## config.mk

```make
export PLATFORM = ihp-sg13g2
export DESIGN_NAME = hilo_mult
export DESIGN_NICKNAME = d
export VERILOG_FILES = /design/src/rtl/mult_pkg.sv /design/src/rtl/hilo_mult.sv
export SDC_FILE = /design/constraint.sdc
export NUM_CORES = 1
export LEC_CHECK = 0
export BUFFER_PORTS_ARGS = -buffer_cell sg13g2_buf_2
export CORE_MARGIN = 20
export CORE_UTILIZATION = 45
export DETAILED_ROUTE_END_ITERATION = 12
export HOLD_SLACK_MARGIN = 0.12
export PLACE_DENSITY = 0.66
export SLEW_MARGIN = 20
export SYNTH_ARGS = -nofsm -noshare
export SYNTH_HDL_FRONTEND = slang
export SYNTH_SLANG_ARGS = --single-unit
```

## constraint.sdc

```tcl
create_clock -name clk -period 4.14 [get_ports clk]
set_clock_uncertainty 0.05 [all_clocks]
set_input_delay 0.828 -clock clk [delete_from_list [all_inputs] [get_ports clk]]
set_output_delay 0.828 -clock clk [all_outputs]
set_load 0.005 [all_outputs]
```

## src/rtl/mult_pkg.sv

```systemverilog
// Shared definitions for the HI/LO multiply unit and the control unit's stall logic.
package mult_pkg;

  localparam int MULT_WIDTH   = 32;
  localparam int MULT_LATENCY = MULT_WIDTH + 1;

  typedef enum logic [1:0] {
    IDLE,
    RUN,
    FIN
  } state_e;

endpackage

```

## src/rtl/hilo_mult.sv

```systemverilog
// Iterative radix-2 shift-add multiplier that owns the HI/LO register pair.
// Define HILO_MULT_SIGNED_EN to honour is_signed (mult); otherwise every request is multu.
module hilo_mult
  import mult_pkg::*;
#(
  parameter int WIDTH = MULT_WIDTH
) (
  input  logic             clk,
  input  logic             reset,
  input  logic             start,
  input  logic             is_signed,
  input  logic [WIDTH-1:0] a,
  input  logic [WIDTH-1:0] b,
  output logic             busy,
  output logic             done,
  output logic [WIDTH-1:0] hi,
  output logic [WIDTH-1:0] lo
);

  localparam int CW = $clog2(WIDTH + 1);

  state_e               state_q;
  logic [CW-1:0]        cnt_q;
  logic [WIDTH-1:0]     mcand_q;
  logic [WIDTH-1:0]     mplr_q;
  logic [2*WIDTH-1:0]   acc_q;
  logic                 neg_q;
  logic                 busy_q;
  logic                 done_q;
  logic [WIDTH-1:0]     hi_q;
  logic [WIDTH-1:0]     lo_q;

  logic [WIDTH-1:0]     mag_a_d;
  logic [WIDTH-1:0]     mag_b_d;
  logic                 neg_d;
  logic [WIDTH:0]       sum_d;
  logic [2*WIDTH-1:0]   acc_d;
  logic [2*WIDTH-1:0]   prod_d;

`ifdef HILO_MULT_SIGNED_EN
  // Magnitude of the most negative value wraps to 2^(WIDTH-1), which is exactly right unsigned.
  always_comb begin
    mag_a_d = (is_signed && a[WIDTH-1]) ? (~a + WIDTH'(1)) : a;
    mag_b_d = (is_signed && b[WIDTH-1]) ? (~b + WIDTH'(1)) : b;
    neg_d   = is_signed & (a[WIDTH-1] ^ b[WIDTH-1]);
  end

  assign prod_d = neg_q ? (~acc_q + (2*WIDTH)'(1)) : acc_q;
`else
  logic unused_sign_bits;
  assign unused_sign_bits = is_signed | neg_q;

  always_comb begin
    mag_a_d = a;
    mag_b_d = b;
    neg_d   = 1'b0;
  end

  assign prod_d = acc_q;
`endif

  // The extra top bit holds the carry so the shift brings it into the product.
  assign sum_d = {1'b0, acc_q[2*WIDTH-1:WIDTH]} + (mplr_q[0] ? {1'b0, mcand_q} : '0);
  assign acc_d = {sum_d, acc_q[WIDTH-1:1]};

  always_ff @(posedge clk) begin
    if (reset) begin
      state_q <= IDLE;
      cnt_q   <= '0;
      mcand_q <= '0;
      mplr_q  <= '0;
      acc_q   <= '0;
      neg_q   <= 1'b0;
      busy_q  <= 1'b0;
      done_q  <= 1'b0;
      hi_q    <= '0;
      lo_q    <= '0;
    end else begin
      done_q <= 1'b0;
      unique case (state_q)
        IDLE: begin
          if (start) begin
            mcand_q <= mag_a_d;
            mplr_q  <= mag_b_d;
            neg_q   <= neg_d;
            acc_q   <= '0;
            cnt_q   <= CW'(WIDTH);
            busy_q  <= 1'b1;
            state_q <= RUN;
          end
        end
        RUN: begin
          acc_q  <= acc_d;
          mplr_q <= mplr_q >> 1;
          cnt_q  <= cnt_q - CW'(1);
          if (cnt_q == CW'(1)) begin
            state_q <= FIN;
          end
        end
        FIN: begin
          {hi_q, lo_q} <= prod_d;
          done_q       <= 1'b1;
          busy_q       <= 1'b0;
          state_q      <= IDLE;
        end
        default: begin
          state_q <= IDLE;
        end
      endcase
    end
  end

  assign busy = busy_q;
  assign done = done_q;
  assign hi   = hi_q;
  assign lo   = lo_q;

endmodule

```

==> flow_summary.ini, run 1 <==
[status]
status = finished clean

[worst_setup_path]
start_kind = flip-flop
cp-end-kind = flip-flop
path_class = reg -> reg
cp_max_fo = 7
r2r-end = acc_q[62]$_SDFFE_PP0P_
reg2reg_slack_ns = 1.40
worstSetupEndpoint = acc_q[62]$_SDFFE_PP0P_
r2r_start = acc_q[32]$_SDFFE_PP0P_
worst-endpoint-required_ns = 4.27
critPathLaunch = acc_q[32]$_SDFFE_PP0P_
ff2ff_path_depth = 12
cp.arrival_ns = 2.86

[hold_path]
worstHoldPathCells = 2
worst_hold_startpoint = mplr_q[1]$_SDFFE_PP0P_
min_path_type = reg -> reg

[global_route]
grt_usage_pct = 7.98
antenna_found_initial = 0
grt_pass1_wl_um = 59400
grt_max_degree = 9
overflow = 0
grt_pass1_vias = 9301

[routing]
wire_per_inst_um = 23.1
firstDrtPassIters = 4
drc = 0
drtIter0Drc = 396
detail-route-antenna-nets = 0
dr_total_vias = 8991
via_per_inst = 5.58
drt_wl_total_um = 37200

[timing]
fin_crit_sh_pct = 66.1
drv_fanout = 0
setup_slack_ns = 1.40
relSlewSlack_pct = 79.3
fmax_mhz = 366
hold-worst-slack_ns = 0.235
tns_ns = 0
tightestPinTransition_ns = 0.518
hold_viol_final = 0
setup_viol = 0
period_needed_ns = 2.74
drv_slew = 0
grt_setup_unrepaired = no

[synth]
yosys.area.top_type = dfrbpq_1
synth_top_area_share_pct = 51.5
synthesis.area_um2 = 19200
synth_flop_cell = dfrbpq_1
syn-mean-instance-area_um2 = 15.2
post_synth_num_cell_types = 30
yosysSeqAreaShare_pct = 51.5
netlist_instances = 1266
synthTopCellsByArea = dfrbpq_1 (52%), a22oi_1 (9.9%), nand2_1 (5.1%)
synth-seq-cells = 202
yosys_warnings = 1

[cts]
cts_made_buffers = 31
cts_tree = done
cts_sinks = 202
cts_resized = 0
clock-root-buffer = buf_8
cts_buffer_depth = 3
postCtsSetupRepairBufs = 0
path_clk_slew_ns = 0.03
htreeDepth = 2
clk_latency_ns = 0.30
cts-hold-fix-buffers = 0

[floorplanning]
die_w_um = 247
io_pins = 134
die-area_um2 = 60800
tap_cells = 0
chipHeight_um = 247
core_area_um2 = 41400
num_rows = 53
initial_core_util_pct = 46.5

[layout]
nNetsFinal = 1678
antenna_cells = 0
fillerInstances = 2340
syn_to_final_growth_pct = 20.3
drive_above_1_share_pct = 10.5
seqCellArea_um2 = 9900
final_area_um2 = 23100
multiInputGateArea_um2 = 7530

[placement]
dp_slack_ns = 1.35
port-buffer-count = 132
place_hpwl_um = 28700
place_congestion = 0.521
placed_cell_area_um2 = 21700

[power_and_ir_drop]
p_leak_uw = 1.24
power_density_nw_per_um2 = 201
ir_worst_vdd_v = 0.00402

[run]
cap_viol_max_count = 0
==> synth_stat cells (5+ instances only) <==
cell and count:
dfrbpq_1 202, a22oi_1 175, inv_1 160, nand2_1 134
nor2_1 120, buf_1 111, o21ai_1 66, a21oi_1 60
xnor2_1 44, nor3_1 35, xor2_1 23, nor2b_1 18
nand3_1 17, and2_1 14, nand2b_1 14, a21o_1 13
a221oi_1 11, or2_1 11, nor4_1 9, and3_1 5
buf_2 5
==> worst max-delay path: stages (launching register included) <==
cell and delay, ns:
dfrbpq_1 0.24, a21o_1 0.15, a221oi_1 0.11, or2_2 0.18, a221oi_1 0.44, a221oi_1 0.31, o21ai_1 0.21, a221oi_1 0.18
a21oi_2 0.12, a22oi_1 0.19, a221oi_1 0.23, a21o_1 0.15, nand3_1 0.07
==> report_power, final <==
part           switching (uW)  internal [uW]  total [uW]
Clock                     576           1100        1680
Sequential               32.0           2710        2740
Combinational             148           79.3         228
==> sequential cells by signal, indices dropped and copies added (netlist names) <==
| signal | cells |
|---|---|
| done | 1 |
| hi | 32 |
| acc_q | 64 |
| lo | 32 |
| mplr_q | 32 |
| mcand_q | 32 |
| busy | 1 |
| cnt_q | 6 |
| state_q | 2 |
==> cells in the final DEF, fill, tap and decap left out <==
| master | instances |
|---|---|
| nand3_1 | 17 |
| and3_1 | 5 |
| and2_1 | 14 |
| a21oi_2 | 2 |
| nand2b_1 | 14 |
| xor2_1 | 23 |
| a21o_1 | 13 |
| a22oi_1 | 175 |
| inv_1 | 160 |
| o21ai_1 | 66 |
| nor4_1 | 9 |
| and4_1 | 3 |
| nand3b_1 | 3 |
| buf_2 | 132 |
| tiehi | 202 |
| xnor2_1 | 44 |
| dfrbpq_1 | 202 |
| buf_16 | 29 |
| a21oi_1 | 60 |
| or2_2 | 1 |
| nor2b_1 | 18 |
| nand2_1 | 134 |
| nand4_1 | 3 |
| or2_1 | 11 |
| or3_1 | 3 |
| buf_1 | 97 |
| buf_8 | 5 |
| nor3_1 | 35 |
| nor2_1 | 120 |
| a221oi_1 | 11 |
==> routing by layer <==
metal   vias up  part of all wire, %  wire (um)  track usage (%)
Metal1     4863                    -          -                -
Metal3      101                   44      16300             12.5
Metal4        0                  1.2        444                0
Metal2     4027                   55      20500             20.2
Metal5        -                    0          0                0
==> logic make-up after synthesis <==
logic type / Yosys count / share of synthesized area, %
AOI/OAI and AO/OA: 327 / 17.7
xor gates and xnor gates: 67 / 5.06
buffers and inverters: 279 / 9.24
DFF: 202 / 51.5
other: 1 / 0.0378
and+or+nand+nor: 390 / 16.4
==> worst min-delay path by stage <==
stage                     slack (ns)                      end
after floorplan                 0.21  mplr_q[10]$_SDFFE_PP0P_
after global placement          0.22  mplr_q[28]$_SDFFE_PP0P_
after detailed placement        0.23  mplr_q[10]$_SDFFE_PP0P_
after CTS                       0.23  mplr_q[28]$_SDFFE_PP0P_
after global routing            0.24  mplr_q[28]$_SDFFE_PP0P_
final                           0.23   mplr_q[1]$_SDFFE_PP0P_
==> per-stage QoR <==
step,utilization [%],total power (uW),std cells
6_report,55.9,4650,1611
4_1_cts,55.9,4670,1611
3_3_place_gp,52.4,2990,1577
2_1_floorplan,-,2910,1467
5_1_grt,55.9,4780,1611
3_5_place_dp,52.4,2990,1577
==> layout make-up <==
class                           instances  share of cell area (%)
Inverter                              160                    3.77
Tie cell                              202                    6.35
Sequential cell                       202                    42.8
Clock buffer                           34                    6.21
Multi-Input combinational cell        784                    32.6
Timing Repair Buffer                  229                    8.23
No activity file was read; power rests on OpenSTA's default activity.
==> inputs of run 2 (changes only) <==
Clock period 4.14 ns to 2.8 ns, I/O delays scaled along.
==> run 2 against run 1 <==
  * Via count down 0.23%
  * First-iteration DRC count grew 4.8%
  * Sequential power is 48% higher
  * Worst setup slack lost 1.2 ns
==> flow_summary.ini, run 2 (synthesis gave the netlist of run 1 again) <==
[floorplanning]
chipHeight_um = 247
die-area_um2 = 60800
io_pins = 134
num_rows = 53
die_w_um = 247
tap_cells = 0
initial_core_util_pct = 46.5
core_area_um2 = 41400

[layout]
syn_to_final_growth_pct = 20.7
fin_cells = 1622
nNetsFinal = 1689
antenna_cells = 0
largest_reg_flops = 64
drive_above_1_share_pct = 10.7
seqCellArea_um2 = 9900
top_register = acc_q
fillerInstances = 2360
multiInputGateArea_um2 = 7530
layout_common_cells = dfrbpq_1 (202), tiehi (202), a22oi_1 (175)

[power_and_ir_drop]
power_density_nw_per_um2 = 297
ir_worst_vdd_v = 0.00420
p_leak_uw = 1.23
power_uw = 6880

[routing]
firstDrtPassIters = 4
detail-route-antenna-nets = 0
via_per_inst = 5.53
drt_wl_total_um = 37600
wire_per_inst_um = 23.2
dr_total_vias = 8970
drtIter0Drc = 415
drc = 0

[timing]
drv_slew = 0
hold_viol_final = 0
fmax_mhz = 392
relSlewSlack_pct = 83.0
tightestPinTransition_ns = 0.427
tns_ns = 0
fin_crit_sh_pct = 91.2
drv_fanout = 0
grt_setup_unrepaired = no
period_needed_ns = 2.55
setup_viol = 0
setup_slack_ns = 0.248

[worst_setup_path]
crit_family = compound AO/OA/AOI/OAI gates
path_class = reg -> reg
cp_max_fo = 6
critPathMostFrequentCell = a221oi_1
crit_path_cell_trace = a21o_1 -> a221oi_1 -> or2_2 -> a221oi_1 -> a221oi_1 -> o21ai_1 -> a221oi_1 -> a21oi_2 -> a22oi_1 -> a221oi_1 -> a21o_1 -> nand3_1
cp.arrival_ns = 2.68
start_kind = flip-flop
critPathBufInv = 0
worst-endpoint-required_ns = 2.93
cpPeakStageDelay_ns = 0.35
critPathSlowestCell = a221oi_1
cp-end-kind = flip-flop

[global_route]
grt_max_degree = 9
grt_pass1_wl_um = 59500
grt_usage_pct = 8.00
antenna_found_initial = 0
overflow = 0
grt_pass1_vias = 9351

[cts]
postCtsSetupRepairBufs = 0
clk_latency_ns = 0.30
cts_sinks = 202
cts_resized = 0
cts_buffer_depth = 3
path_clk_slew_ns = 0.03
cts-hold-fix-buffers = 0
htreeDepth = 2
cts_made_buffers = 31
cts_tree = done
clock-root-buffer = buf_8

[placement]
place_congestion = 0.522
dp_cells = 1588
place_hpwl_um = 29100
port-buffer-count = 132
dp_slack_ns = 0.284

[status]
status = finished clean

[hold_path]
min_path_type = reg -> reg

[run]
cap_viol_max_count = 0
## run 2: cell types whose count changed in the layout (fill, tap and decap cells not counted), sizes merged
cell	change
buf	+11
## run 2: worst register-to-register path, stage by stage (launching register included)
cell      delay [ns]
dfrbpq_1        0.23
a21o_1          0.14
a221oi_1        0.22
or2_2           0.17
a221oi_1        0.11
a221oi_1        0.35
o21ai_1         0.18
a221oi_1        0.27
a21oi_2         0.13
a22oi_1         0.23
a221oi_1        0.17
a21o_1          0.15
nand3_1         0.03
## run 2: layout make-up
type,instances,share of cell area (%)
Sequential cell,202,42.7
Multi-Input combinational cell,784,32.5
Timing Repair Buffer,240,8.58
Tie cell,202,6.32
Clock buffer,34,6.18
Inverter,160,3.76
## run 2: metal layers
metal	routed length (um)	part of all wire [%]	global-route usage [%]
Metal2	20700	55	20.0
Metal3	16400	44	12.7
Metal4	521	1.4	0.0784
Metal5	0	0	0
## run 2: per-stage QoR
stage               cell area, um2  utilization [%]  hold slack (ns)
floorplan                    20700                -            0.213
global placement             21800             52.6            0.223
detailed placement           21800             52.6            0.226
CTS                          23200             56.1            0.236
global route                 23200             56.1            0.257
finish                       23200             56.1            0.231
## run 2: final timing paths
kind                                             start                     end  slack (ns)  cells after the start
worst max-delay path            acc_q[32]$_SDFFE_PP0P_  acc_q[62]$_SDFFE_PP0P_        0.25                     12
worst min-delay path            mplr_q[7]$_SDFFE_PP0P_  mplr_q[7]$_SDFFE_PP0P_        0.23                      2
worst max register to register  acc_q[32]$_SDFFE_PP0P_  acc_q[62]$_SDFFE_PP0P_        0.25                     12
worst min register to register  mplr_q[7]$_SDFFE_PP0P_  mplr_q[7]$_SDFFE_PP0P_        0.23                      2
## run 2: report_power, final
| part | internal, uW | total, uW | switching, uW |
|---|---|---|---|
| logic | 121 | 343 | 222 |
| registers | 4010 | 4060 | 48.4 |
| clock network | 1630 | 2480 | 856 |
==> inputs of run 3 (changes only) <==
Settings changed: ABC_AREA set to 1.
==> run 3 against run 2 <==
  * Die area down 6.8%
  * Critical path depth up 24
  * Critical endpoint is now acc_q[63]$_SDFFE_PP0P_
  * Clock-buffer cell count unchanged
  * Flip-flop and latch count unchanged
  * Register-to-register slack worse by 0.11 ns
  * Final cell count down 4.4%
  * Final area down 5.1%
==> flow_summary.ini, run 3 <==
[run]
cap_viol_max_count = 0

[worst_setup_path]
cp_max_fo = 6
r2r_start = mplr_q[0]$_SDFFE_PP0P_
crit_family = simple AND/OR/NAND/NOR gates
start_kind = flip-flop
critPathBufInv = 0
cp-end-kind = flip-flop
worst-endpoint-required_ns = 2.94
critPathMostFrequentCell = nand2_2
critPathSlowestCell = dfrbpq_2
cpPeakStageDelay_ns = 0.22
cp.arrival_ns = 2.80
critPathLaunch = mplr_q[0]$_SDFFE_PP0P_
path_class = reg -> reg

[floorplanning]
die_w_um = 238
core_area_um2 = 38100
chipHeight_um = 238
initial_core_util_pct = 46.3
num_rows = 51
io_pins = 134
tap_cells = 0
die-area_um2 = 56700

[timing]
drv_slew = 0
tightestPinTransition_ns = 0.328
setup_slack_ns = 0.135
fin_crit_sh_pct = 95.2
grt_setup_unrepaired = yes
drv_fanout = 0
relSlewSlack_pct = 86.9
hold_viol_final = 0
fmax_mhz = 375
period_needed_ns = 2.66
setup_viol = 0

[routing]
drc = 0
drt-metal2-wl_um = 17200
wl_metal3_um = 14900
via_per_inst = 5.21
drtIter0Drc = 322
metal4WireLength_um = 445
detail-route-antenna-nets = 0
drt_wl_total_um = 32600
dr_total_vias = 8070
firstDrtPassIters = 4
wire_per_inst_um = 21.0

[status]
status = finished clean

[power_and_ir_drop]
power_density_nw_per_um2 = 309
ir_worst_vdd_v = 0.00536
p_leak_uw = 1.11

[layout]
layout_common_cells = tiehi (202), dfrbpq_1 (201), inv_1 (178)
largest_reg_flops = 64
multiInputGateArea_um2 = 6290
seqCellArea_um2 = 9900
fin_cells = 1550
nNetsFinal = 1617
final_common_cell = tiehi
final_area_um2 = 22000
top_register = acc_q
fillerInstances = 2154
syn_to_final_growth_pct = 24.7
drive_above_1_share_pct = 14.9
antenna_cells = 0

[global_route]
grt_pass1_wl_um = 51000
grt_usage_pct = 7.40
grt_pass1_vias = 8182
grt_max_degree = 9
overflow = 0
antenna_found_initial = 0

[synth]
post_synth_num_cell_types = 28
yosysSeqAreaShare_pct = 56.1
synthTopCellsByArea = dfrbpq_1 (56%), o21ai_1 (8.1%), a21oi_1 (5.9%)
synthesis.area_um2 = 17600
netlist_instances = 1141
synth_flop_cell = dfrbpq_1
yosys.area.top_type = dfrbpq_1
synth_commonest_cells = dfrbpq_1 (202), inv_1 (178), o21ai_1 (158)
yosys_warnings = 1
synth-seq-cells = 202
synth_top_area_share_pct = 56.1
yosysMostFrequentCell = dfrbpq_1
syn-mean-instance-area_um2 = 15.5

[cts]
htreeDepth = 2
clock-root-buffer = buf_8
cts_tree = done
cts_sinks = 202
cts_made_buffers = 31
path_clk_slew_ns = 0.03
cts_buffer_depth = 3
clk_latency_ns = 0.30

[placement]
dp_cells = 1497
port-buffer-count = 132
place_congestion = 0.530
dp_slack_ns = 0.0576
place_hpwl_um = 25200
placed_cell_area_um2 = 20400

[hold_path]
min_path_type = reg -> reg
worst_hold_startpoint = acc_q[45]$_SDFFE_PP0P_
run 3: layer usage:
metal / vias up / part of all wire (%) / track usage, %
Metal2: 3465 / 53 / 17.4
Metal1: 4517 / - / -
Metal4: 2 / 1.4 / 0.114
Metal5: - / 0.0092 / 0
Metal3: 86 / 46 / 12.6
run 3: cell type report:
class	instances	area share, %
flip-flops and latches	202	45.0
repair buffers	235	8.87
inverters	179	4.43
tie cells	202	6.66
clock buffers	34	6.51
multi-input cells	698	28.6
run 3: worst paths after layout:
kind	depth (start not counted)	endpoint	slack, ns
worst max-delay path	36	acc_q[63]$_SDFFE_PP0P_	0.14
worst min-delay path	2	hi[13]$_SDFFE_PP0P_	0.24
worst max register to register	36	acc_q[63]$_SDFFE_PP0P_	0.14
worst min register to register	2	hi[13]$_SDFFE_PP0P_	0.24
run 3: cells by family (layout without fill, tap and decap cells):
family	Yosys count	in the layout	synth area share (%)
AO/OA/AOI/OAI	341	341	18.5
XOR/XNOR	3	3	0.247
buffers and inverters	240	448	8.31
other	1	202	0.0411
AND/OR/NAND/NOR	354	354	16.8
flip-flops	202	202	56.1
run 3: power by group:
part           switching [uW]  internal [uW]
clock                     843           1630
sequential               25.4           4010
combinational             211           92.0
total                    1080           5720
run 3: worst reg2reg max path: cells and delay by family, from the launching register on:
| kind | cells | stage delay, ns |
|---|---|---|
| AND/OR/NAND/NOR | 36 | 2.28 |
| flip-flops | 1 | 0.22 |
run 3: through the flow:
stage | utilization [%] | power (uW) | setup TNS, ns | hold WS (ns)
after floorplan | - | 4260 | 0 | 0.218
after global placement | 53.6 | 4360 | 0 | 0.224
after detailed placement | 53.6 | 4360 | 0 | 0.228
after CTS | 57.3 | 6840 | 0 | 0.235
after global routing | 57.7 | 7000 | -0.110 | 0.258
final | 57.7 | 6800 | 0 | 0.237
run 3: repair_timing:
item                       4_1_cts  5_1_grt
resized for setup                0        6
setup buffers                    0       19
setup endpoints to repair        0        7
hold buffers                     0        0
